**config.mk**
```make
export PLATFORM = asap7
export DESIGN_NAME = cpu_input_port
export DESIGN_NICKNAME = d
export VERILOG_FILES = /design/src/rtl/cpu_io_pkg.sv /design/src/rtl/io_fifo_mem.sv /design/src/rtl/cpu_input_port.sv
export SDC_FILE = /design/constraint.sdc
export NUM_CORES = 1
export LEC_CHECK = 0
export BUFFER_PORTS_ARGS = -buffer_cell BUFx2_ASAP7_75t_R
export CORE_MARGIN = 1
export CORE_UTILIZATION = 55
export CORNER = TC
export DETAILED_ROUTE_END_ITERATION = 12
export PLACE_DENSITY = 0.75
export SETUP_SLACK_MARGIN = 30.0
export SLEW_MARGIN = 20
export SYNTH_ARGS = -nofsm -noshare
export SYNTH_HDL_FRONTEND = slang
export SYNTH_SLANG_ARGS = --single-unit
```
**constraint.sdc**
```tcl
# times in ps, capacitances in fF
create_clock -name clk -period 800 [get_ports clk]
set_clock_uncertainty 15 [all_clocks]
set_input_delay 120 -clock clk [delete_from_list [all_inputs] [get_ports clk]]
set_output_delay 120 -clock clk [all_outputs]
set_load 0.5 [all_outputs]
```
**src/rtl/cpu_io_pkg.sv**
```systemverilog
// cpu_io_pkg: types and constants shared by the CPU input and output stream ports
package cpu_io_pkg;
  localparam int DATA_W = 64;
  typedef enum logic [1:0] {STREAM, CLOSED, DONE} port_state_t;
  function automatic int ptr_w(input int depth);
    return $clog2(depth) + 1;
  endfunction
endpackage

```
**src/rtl/io_fifo_mem.sv**
```systemverilog
// io_fifo_mem: register-array FIFO storage, synchronous write, asynchronous read
module io_fifo_mem #(
  parameter int DATA_W = 64,
  parameter int DEPTH = 8,
  parameter int ADDR_W = 3
) (
  input  logic              clk,
  input  logic              we,
  input  logic [ADDR_W-1:0] waddr,
  input  logic [DATA_W-1:0] wdata,
  input  logic [ADDR_W-1:0] raddr,
  output logic [DATA_W-1:0] rdata
);
  logic [DATA_W-1:0] mem [DEPTH];
  always_ff @(posedge clk)
    if (we) mem[waddr] <= wdata;
  assign rdata = mem[raddr];
endmodule

```
**src/rtl/cpu_input_port.sv**
```systemverilog
// cpu_input_port: host-to-CPU show-ahead word FIFO with end-of-stream tracking
module cpu_input_port
  import cpu_io_pkg::*;
#(
  parameter int DATA_W = cpu_io_pkg::DATA_W,
  parameter int DEPTH = 8,
  parameter int ADDR_W = 3
) (
  input  logic              clk,
  input  logic              reset,
  input  logic              host_valid,
  input  logic [DATA_W-1:0] host_data,
  input  logic              host_last,
  output logic              host_ready,
  input  logic              cpu_ready,
  output logic              cpu_valid,
  output logic [DATA_W-1:0] cpu_data,
  output logic              cpu_eof,
  input  logic              rearm,
  output logic [ADDR_W:0]   count,
  output logic              underrun
);
  localparam int PW = ptr_w(DEPTH);
  logic [PW-1:0] wr_ptr, rd_ptr;
  logic [DATA_W-1:0] head;
  logic full, empty, accept, pop;
  port_state_t state, state_nx;
  io_fifo_mem #(.DATA_W(DATA_W), .DEPTH(DEPTH), .ADDR_W(ADDR_W)) u_mem (
    .clk(clk),
    .we(accept),
    .waddr(wr_ptr[ADDR_W-1:0]),
    .wdata(host_data),
    .raddr(rd_ptr[ADDR_W-1:0]),
    .rdata(head)
  );
  assign full = (wr_ptr[ADDR_W] != rd_ptr[ADDR_W]) && (wr_ptr[ADDR_W-1:0] == rd_ptr[ADDR_W-1:0]);
  assign empty = wr_ptr == rd_ptr;
  assign host_ready = !full && state == STREAM;
  assign cpu_valid = !empty;
  // storage is not reset, so mask the head word while nothing is buffered
  assign cpu_data = cpu_valid ? head : '0;
  assign cpu_eof = state == DONE;
  assign count = wr_ptr - rd_ptr;
  assign accept = host_valid && host_ready;
  assign pop = cpu_ready && cpu_valid;
  always_comb
    state_nx = state == STREAM ? (accept && host_last ? CLOSED : STREAM)
             : state == CLOSED ? (empty || (pop && count == (ADDR_W+1)'(1)) ? DONE : CLOSED)
             : (rearm ? STREAM : DONE);
  always_ff @(posedge clk)
    if (reset) begin
      wr_ptr <= '0;
      rd_ptr <= '0;
      state <= STREAM;
      underrun <= 1'b0;
    end else begin
      if (accept) wr_ptr <= wr_ptr + 1'b1;
      if (pop) rd_ptr <= rd_ptr + 1'b1;
      if (cpu_ready && !cpu_valid && state != DONE) underrun <= 1'b1;
      state <= state_nx;
    end
endmodule

```
==> impl_results.md, run 1 <==
- Outcome: complete, but fails checks
- Violated checks: slew limit
- Post_cts resized: 0
- Yosys Warn Count: 1
- Top-count cell post-synth: INVx1
- WP data required: 665 ps
- Total iterations of the first detailed-routing run: 6
- # port buffers: 141
- Die Y: 28.1 µm
- Via Count: 27,500
- Pwr Total: 2.57 mW
- Reg clk slew, reported paths: 20 ps
- FF-to-FF End: u_mem.mem[6][33]
- Fin nets: 3,132
- Simple-Gate Fraction of Synth Area: 22.1%
- Die Area: 787 µm²
- Leading area contributor after synthesis: DFFHQNx1
- Worst-Skew Late Latency: 103 ps
- #FFs+latches synth: 526
- Detailed Place HPWL: 4.39 mm
- Total CTS buffers: 29
- Row Count: 96
- Clock sink count: 526
- Critical Path Sink: cpu_data[33]
- Pwr Density: 6690 nW/µm²
- Mapped Nets: 3,199
- Sequential-to-total area share from yosys stat: 41.1%
- CTS tree: built
- Setup bufs post-CTS: 0
- Final Hold Fails: 0
- Syn-to-layout area delta: 2.76%
- Share of cells above drive strength 1: 32.6%
- Tcrit/Tclk final: 84.9%
- Top post-synthesis cells by area: DFFHQNx1, OA211x2, AND3x1
- Crit Path Max Fanout: 104
- Slew HR: -48.5%
- DR iter-0 viols: 812
- Least-Margin Pin Slew: 475 ps
- Largest family of logic cells by synthesized area: compound AO/OA/AOI/OAI gates
- RD Place Congestion: 0.544
- Avg WL per Cell: 2.68 µm
- WL M3: 4.24 mm
- Max-cap viol count: 0
- R2R setup slack: 271 ps
- CTS H-tree lvls: 1
- Core ar.: 675 µm²
- DR DRC count: 0
- Detailed Route WL: 8.91 mm
- RSZ-0062 raised after global routing: false
- R2R cell count: 7
- HP Class: in -> reg
- Mapped cell area: 373 µm²
- Adder-cell share of the synthesized area: 0.109%
- Vias in the first global route: 25,000
- Die width: 28.1 µm
- Fmax: 1470 MHz
- Post-synthesis cell count: 3,127
- # IOs: 142
- M2 wire length: 3.24 mm
- Post-synth ARST share: 0%
- Routed Antenna Nets: 0
- Critical Setup Path Class: reg -> out
- Library cells used by synthesis: 29
- Diode count: 0
- CP Launch Type: flip-flop
- Vias per cell: 8.28
- First-pass GRT wire length: 13.4 mm
- Avg Inst Size Synth: 0.119 µm²
- Ys flop type: DFFHQNx1
- Worst setup EP type: output pin
- CTS Hold Bufs: 0
- TNS Setup: 0 ps
- Root buffer cell: BUFx8
- GR Overflow Total: 0
- WP data arrival: 545 ps
- Peak supply drop: 0.00217 V
- # fillers: 3,624
- Tot GR Track Use: 13.1%
- Share of the synthesized area in the top cell type: 41.1%
- WL M4: 1.19 mm
- Leakage: 372 nW
- Complex-gate fraction of the synthesized area: 23.9%
- Largest net degree at the start of global routing: 188
- Initial Util: 55.4%
- Crit Reg-Reg Startpoint: wr_ptr[0]
- XOR/XNOR share of the synthesized area: 0.347%
- Max clock buf depth: 3
- Fin. max-slew vios: 101
- Final setup fails: 0
- Clock period minus worst slack: 680 ps
- Synth cell count leaders: INVx1, DFFHQNx1, AND3x1
-- metal layers --
layer  track usage, %  vias to the layer above  part of all wire [%]
M1                  -                    10300                     -
M3               26.6                     2105                    48
M7                  0                        -                     0
M5               2.40                        2                   2.7
M6                  0                        2                     0
M4               2.31                      178                    13
M2               32.3                    15000                    36
-- worst max-delay path, stage by stage, from the launching register on --
cell and delay, ps:
DFFHQNx3 122, BUFx10 62, OA211x2 83, OR3x1 31
AND3x1 21, BUFx2 21
-- through the flow --
stage	instances	util (%)	instance area, µm²	hold WS [ps]	setup WS [ps]
final	3322	56.9	384	20.0	120
after global placement	3268	55.1	371	38.5	282
after global routing	3322	56.9	384	14.2	152
after detailed placement	3268	55.1	371	39.3	280
after floorplan	3127	-	373	36.8	418
after CTS	3320	56.8	383	15.6	185
-- logic make-up after synthesis --
kind of cell               Yosys count
xor gates and xnor gates             8
adders and majority gates            2
and+or+nand+nor                    938
AOI/OAI and AO/OA                  849
buffers and inverters              804
DFF                                526
-- cell usage in the layout, fill, tap and decap left out, types with 5 or more instances in the layout --
cell type and n:
INVx1 525, DFFHQNx1 523, AND3x1 330, OR3x1 322
OA21x2 259, NAND2x1 259, OA211x2 258, AO21x2 239
BUFx2 147, AO21x1 88, BUFx16f 26, BUFx3 25
INVx3 9, BUFx10 9, OR4x1 7, AND4x1 7
BUFx6f 6, BUFx4f 5
-- state kept, by name, summed over array words and instances, names as in the netlist, named ones only --
| register | count |
|---|---|
| rd_ptr | 4 |
| state | 2 |
| u_mem.mem | 512 |
| underrun | 1 |
| wr_ptr | 4 |
-- where the power goes --
group	switching, mW	internal, mW
sequential	0.101	1.14
clock	0.276	0.284
combinational	0.333	0.436
-- worst min path at each step --
stage / from / slack, ps / cells after the start / endpoint
2_1_floorplan: underrun / 37 / 1 / underrun
3_3_place_gp: underrun / 38 / 1 / underrun
3_5_place_dp: underrun / 39 / 1 / underrun
4_1_cts: reset / 16 / 2 / underrun
5_1_grt: reset / 14 / 2 / underrun
6_report: reset / 20 / 2 / underrun
-- area by class of cell --
type / count / area, µm² / area share (%)
Inverter: 528 / 23.2 / 6.04
Tap cell: 241 / 7.03 / 1.83
Timing Repair Buffer: 178 / 15.0 / 3.92
Multi-Input combinational cell: 1797 / 174 / 45.3
Clock buffer: 45 / 10.9 / 2.84
Clock inverter: 7 / 0.510 / 0.133
Sequential cell: 526 / 153 / 40.0
Note: power is estimated with default switching activity, not from simulation.
==> run 2: changes to the inputs <==
PLACE_DENSITY = 0.78   (was 0.75)
clock period = 540 ps   (was 800 ps; I/O delays follow)
==> impl_results.md, run 2 (synthesis results as in run 1) <==
- Detailed Place HPWL: 4.71 mm (was 4.39 mm)
- M2 wire length: 3.04 mm (was 3.24 mm)
- Pwr Density: 10,000 nW/µm² (was 6690 nW/µm²)
- Final WS setup: -9.78 ps (was 120 ps)
- Diode count: 0 (unchanged)
- Die Area: 787 µm² (unchanged)
- RD Place Congestion: 0.542 (was 0.544)
- Clock period minus worst slack: 550 ps
- Fmax: 1820 MHz
- WL M4: 1.25 mm (was 1.19 mm)
- DR DRC count: 0 (unchanged)
- Share of cells above drive strength 1: 34.4% (was 32.6%)
- Tcrit/Tclk final: 102%
- WP data arrival: 454 ps (was 545 ps)
- CTS H-tree lvls: 1 (unchanged)
- Initial Util: 55.4% (unchanged)
- Least-Margin Pin Slew: 269 ps (was 475 ps)
- Syn-to-layout area delta: 5.12% (was 2.76%)
- Die Y: 28.1 µm (unchanged)
- Core ar.: 675 µm² (unchanged)
- Commonest non-fill, non-tap cell in the layout: INVx1 (unchanged)
- Worst setup EP type: output pin (unchanged)
- Tot GR Track Use: 13.0% (was 13.1%)
- CTS tree: built (unchanged)
- Top flop regs: u_mem.mem x512, rd_ptr x4, wr_ptr x4 (unchanged)
- Max clock buf depth: 3 (unchanged)
- Peak supply drop: 0.00401 V (was 0.00217 V)
- Vias in the first global route: 24,900 (was 25,000)
- Routed Antenna Nets: 0 (unchanged)
- Max reg flops: 512 (unchanged)
- Final setup fails: 6 (was 0)
- WHS: 5.86 ps (was 20.0 ps)
- # placed instances: 3,276 (was 3,268)
- Worst-Skew Late Latency: 102 ps (was 103 ps)
- Vias per cell: 8.23 (was 8.28)
- Via Count: 28,000 (was 27,500)
- Post-Layout Cell Count: 3,402 (was 3,322)
- # IOs: 142 (unchanged)
- Biggest register: u_mem.mem (unchanged)
- CP Launch Type: flip-flop (unchanged)
- Clock sink count: 526 (unchanged)
- WL M3: 4.43 mm (was 4.24 mm)
- Crit Path Max Fanout: 128 (was 104)
- Row Count: 96 (unchanged)
- Critical Setup Path Class: reg -> out (unchanged)
- Pwr Total: 3.93 mW (was 2.57 mW)
- TNS Setup: -28.6 ps (was 0 ps)
- Slew HR: 16.0% (was -48.5%)
- Reg clk slew, reported paths: 18 ps (was 20 ps)
- DR iter-0 viols: 797 (was 812)
- Violated checks: setup timing (was slew limit)
- Largest net degree at the start of global routing: 133 (was 188)
- WP data required: 444 ps (was 665 ps)
- Max-cap viol count: 0 (unchanged)
- Root buffer cell: BUFx8 (unchanged)
- Fin nets: 3,211 (was 3,132)
- Fin. max-slew vios: 0 (was 101)
- Outcome: complete, but fails checks (unchanged)
- Detailed Route WL: 8.93 mm (was 8.91 mm)
- GR Overflow Total: 0 (unchanged)
- Total iterations of the first detailed-routing run: 4 (was 6)
- # port buffers: 141 (unchanged)
- Die width: 28.1 µm (unchanged)
- Setup Slack @ Placement: 116 ps (was 280 ps)
- Final Hold Fails: 0 (unchanged)
- HP Class: in -> reg (unchanged)
- Most frequent cells in the layout: INVx1, DFFHQNx1, AND3x1, OR3x1 (unchanged)
- RSZ-0062 raised after global routing: true (was false)
- # fillers: 3,396 (was 3,624)
- Leakage: 383 nW (was 372 nW)
- First-pass GRT wire length: 13.4 mm (about the same)
- Total CTS buffers: 28 (was 29)
- Avg WL per Cell: 2.63 µm (was 2.68 µm)
run 2: final timing paths:
path | start | end | slack [ps] | depth (start not counted)
worst max-delay path | flip-flop | cpu_data[46] | -10 | 5
worst max register to register | wr_ptr[1] | u_mem.mem[4][62] | 93 | 5
worst min register to register | underrun | underrun | 41 | 1
worst min-delay path | reset | underrun | 6 | 3
run 2: worst max-delay path: stages, from the launching register on:
cell,delay [ps]
DFFHQNx3,87
BUFx10,44
OA211x2,76
OR3x1,31
AND3x1,23
BUFx2,22
run 2: repair_timing:
action                     in CTS  in global routing
setup buffers                   0                  3
hold buffers                   68                  0
gates resized for setup         0                  5
hold endpoints to repair       69                  0
setup endpoints to repair       0                 61
run 2: cell type report:
class | instances | area, µm² | area share (%)
multi-input combinational | 1797 | 174 | 44.2
sequential | 526 | 153 | 39.1
inverter | 528 | 23.2 | 5.90
timing repair buffer | 258 | 21.5 | 5.47
clock buffer | 46 | 13.0 | 3.31
tap | 241 | 7.03 | 1.79
clock inverter | 6 | 0.773 | 0.197
run 2: per-layer routing:
layer	part of all wire [%]	up-vias	track usage (%)
M6	0	0	0
M5	2.4	0	2.03
M3	50	2294	27.5
M1	-	10400	-
M2	34	15100	31.0
M4	14	196	2.50
M7	0	-	0
run 2: per-stage QoR:
stage                     area, µm²  util [%]
final                           393      58.2
after global routing            393      58.2
after CTS                       391      58.0
after detailed placement        373      55.2
after global placement          373      55.2
after floorplan                 373         -
run 2: power breakdown:
part	internal [mW]	switching, mW
registers	1.69	0.146
clock network	0.516	0.417
logic	0.658	0.510
==> run 3: changes to the inputs <==
CORE_MARGIN = 2   (was 1)
PLACE_DENSITY = 0.75   (was 0.78)
SETUP_SLACK_MARGIN = 10.0   (was 30.0)
clock period = 555 ps   (was 540 ps; I/O delays follow)
==> impl_results.md, run 3 (synthesis results as in run 1) <==
- Outcome: complete, but fails checks (unchanged)
- Violated checks: slew limit (was setup timing)
- Max-cap viol count: 0 (unchanged)
- GR Overflow Total: 0 (unchanged)
- RSZ-0062 raised after global routing: false (was true)
- DR iter-0 viols: 735 (was 797)
- First-pass GRT wire length: 13.6 mm (was 13.4 mm)
- Worst-Skew Late Latency: 103 ps (was 102 ps)
- CTS H-tree lvls: 1 (unchanged)
- Detailed Place HPWL: 4.91 mm (was 4.71 mm)
- Diode count: 0 (unchanged)
- Die Area: 903 µm² (was 787 µm²)
- WP data required: 457 ps (was 444 ps)
- # IOs: 142 (unchanged)
- Root buffer cell: BUFx8 (unchanged)
- CP Launch Type: flip-flop (unchanged)
- Tcrit/Tclk final: 98.0%
- Post-Layout Cell Count: 3,399 (was 3,402)
- DR DRC count: 0 (unchanged)
- Largest net degree at the start of global routing: 141 (was 133)
- Max reg flops: 512 (unchanged)
- Share of cells above drive strength 1: 34.4% (about the same)
- Final setup fails: 0 (was 6)
- Biggest register: u_mem.mem (unchanged)
- # placed instances: 3,283 (was 3,276)
- RD Place Congestion: 0.543 (was 0.542)
- Reg clk slew, reported paths: 20 ps (was 18 ps)
- Peak supply drop: 0.00449 V (was 0.00401 V)
- Critical path buffer and inverter count: 2 (unchanged)
- Commonest non-fill, non-tap cell in the layout: INVx1 (unchanged)
- Top flop regs: u_mem.mem x512, rd_ptr x4, wr_ptr x4 (unchanged)
- WHS: 3.05 ps (was 5.86 ps)
- HP Class: in -> reg (unchanged)
- Pwr Density: 9600 nW/µm² (was 10,000 nW/µm²)
- Leakage: 382 nW (was 383 nW)
- Final Hold Fails: 0 (unchanged)
- Max clock buf depth: 3 (unchanged)
- Critical Setup Path Class: reg -> out (unchanged)
- Fmax: 1840 MHz
- Tot GR Track Use: 11.5% (was 13.0%)
- Routed Antenna Nets: 0 (unchanged)
- Via Count: 28,000 (about the same)
- Worst setup EP type: output pin (unchanged)
- Die width: 30.1 µm (was 28.1 µm)
- Least-Margin Pin Slew: 352 ps (was 269 ps)
- Fin nets: 3,211 (unchanged)
- CP max-delay cell: DFFHQNx1 (was DFFHQNx3)
- Syn-to-layout area delta: 4.73% (was 5.12%)
- Vias in the first global route: 24,900 (about the same)
- TNS Setup: 0 ps (was -28.6 ps)
- Avg WL per Cell: 2.67 µm (was 2.63 µm)
- Total iterations of the first detailed-routing run: 4 (unchanged)
- Most frequent cells in the layout: INVx1, DFFHQNx1, AND3x1, OR3x1 (unchanged)
- CP Cell Sequence: XOR2x2 > OR4x2 > BUFx12f > AND3x1 > BUFx2 (was BUFx10 > OA211x2 > OR3x1 > AND3x1 > BUFx2)
- Crit path max-delay family: simple AND/OR/NAND/NOR gates (was flip-flops)
- Clock sink count: 526 (unchanged)
- Row Count: 95 (was 96)
- Detailed Route WL: 9.06 mm (was 8.93 mm)
- Crit Path Max Fanout: 125 (was 128)
- CTS tree: built (unchanged)
- Core ar.: 666 µm² (was 675 µm²)
- Total CTS buffers: 28 (unchanged)
- Clock period minus worst slack: 544 ps
- # port buffers: 141 (unchanged)
- Slowest Stage Delay on Critical Path: 85 ps (was 87 ps)
- Slew HR: -9.90% (was 16.0%)
- WP data arrival: 446 ps (was 454 ps)
- Die Y: 30.1 µm (was 28.1 µm)
- Fin. max-slew vios: 55 (was 0)
- Initial Util: 56.1% (was 55.4%)
- Vias per cell: 8.25 (was 8.23)
## run 3: stage by stage
stage	power [mW]	setup WS (ps)	area, µm²	util [%]
2_1_floorplan	2.76	210	373	-
3_3_place_gp	2.92	106	374	56.1
3_5_place_dp	2.93	102	374	56.1
4_1_cts	3.75	24.7	390	58.6
5_1_grt	3.85	14.3	391	58.7
6_report	3.76	11.2	391	58.7
## run 3: path summary, 6_finish.rpt
kind / cells after the start / startpoint / slack, ps / end
worst min register to register: 1 / underrun / 42 / underrun
worst min-delay path: 2 / host_data[32] / 3 / u_mem.mem[5][32]
worst max-delay path: 5 / wr_ptr[2] / 11 / host_ready
worst max register to register: 6 / wr_ptr[0] / 98 / u_mem.mem[5][39]
## run 3: cell type report
class                           count  area (µm²)
Inverter                          528        23.2
Sequential cell                   526         153
Multi-Input combinational cell   1797         174
Tap cell                          238        6.94
Clock buffer                       45        11.6
Clock inverter                      7       0.612
Timing Repair Buffer              258        21.6
Fill cell                        3435         275
## run 3: worst reg2reg max path, stage by stage (launching register included)
cell      delay (ps)
DFFHQNx2          79
XNOR2x1           34
INVx3             14
OR4x2             72
BUFx12f           41
AO21x1           171
OA21x2            20
## run 3: metal layers
metal,track usage [%],vias up,wire length (µm)
M1,-,10400,-
M2,28.8,15200,3240
M3,23.4,2258,4330
M4,2.29,174,1320
M5,1.35,2,167
M6,0,0,0
M7,0,-,0
## run 3: report_power, final
group	internal (mW)	switching (mW)
clock network	0.443	0.401
registers	1.64	0.142
logic	0.633	0.496
## run 3: timing repair
item | CTS | global route
hold buffers | 57 | 5
endpoints found under the setup margin | 1 | 17
endpoints found under the hold margin | 56 | 5
setup buffers | 0 | 1
resized for setup | 2 | 2
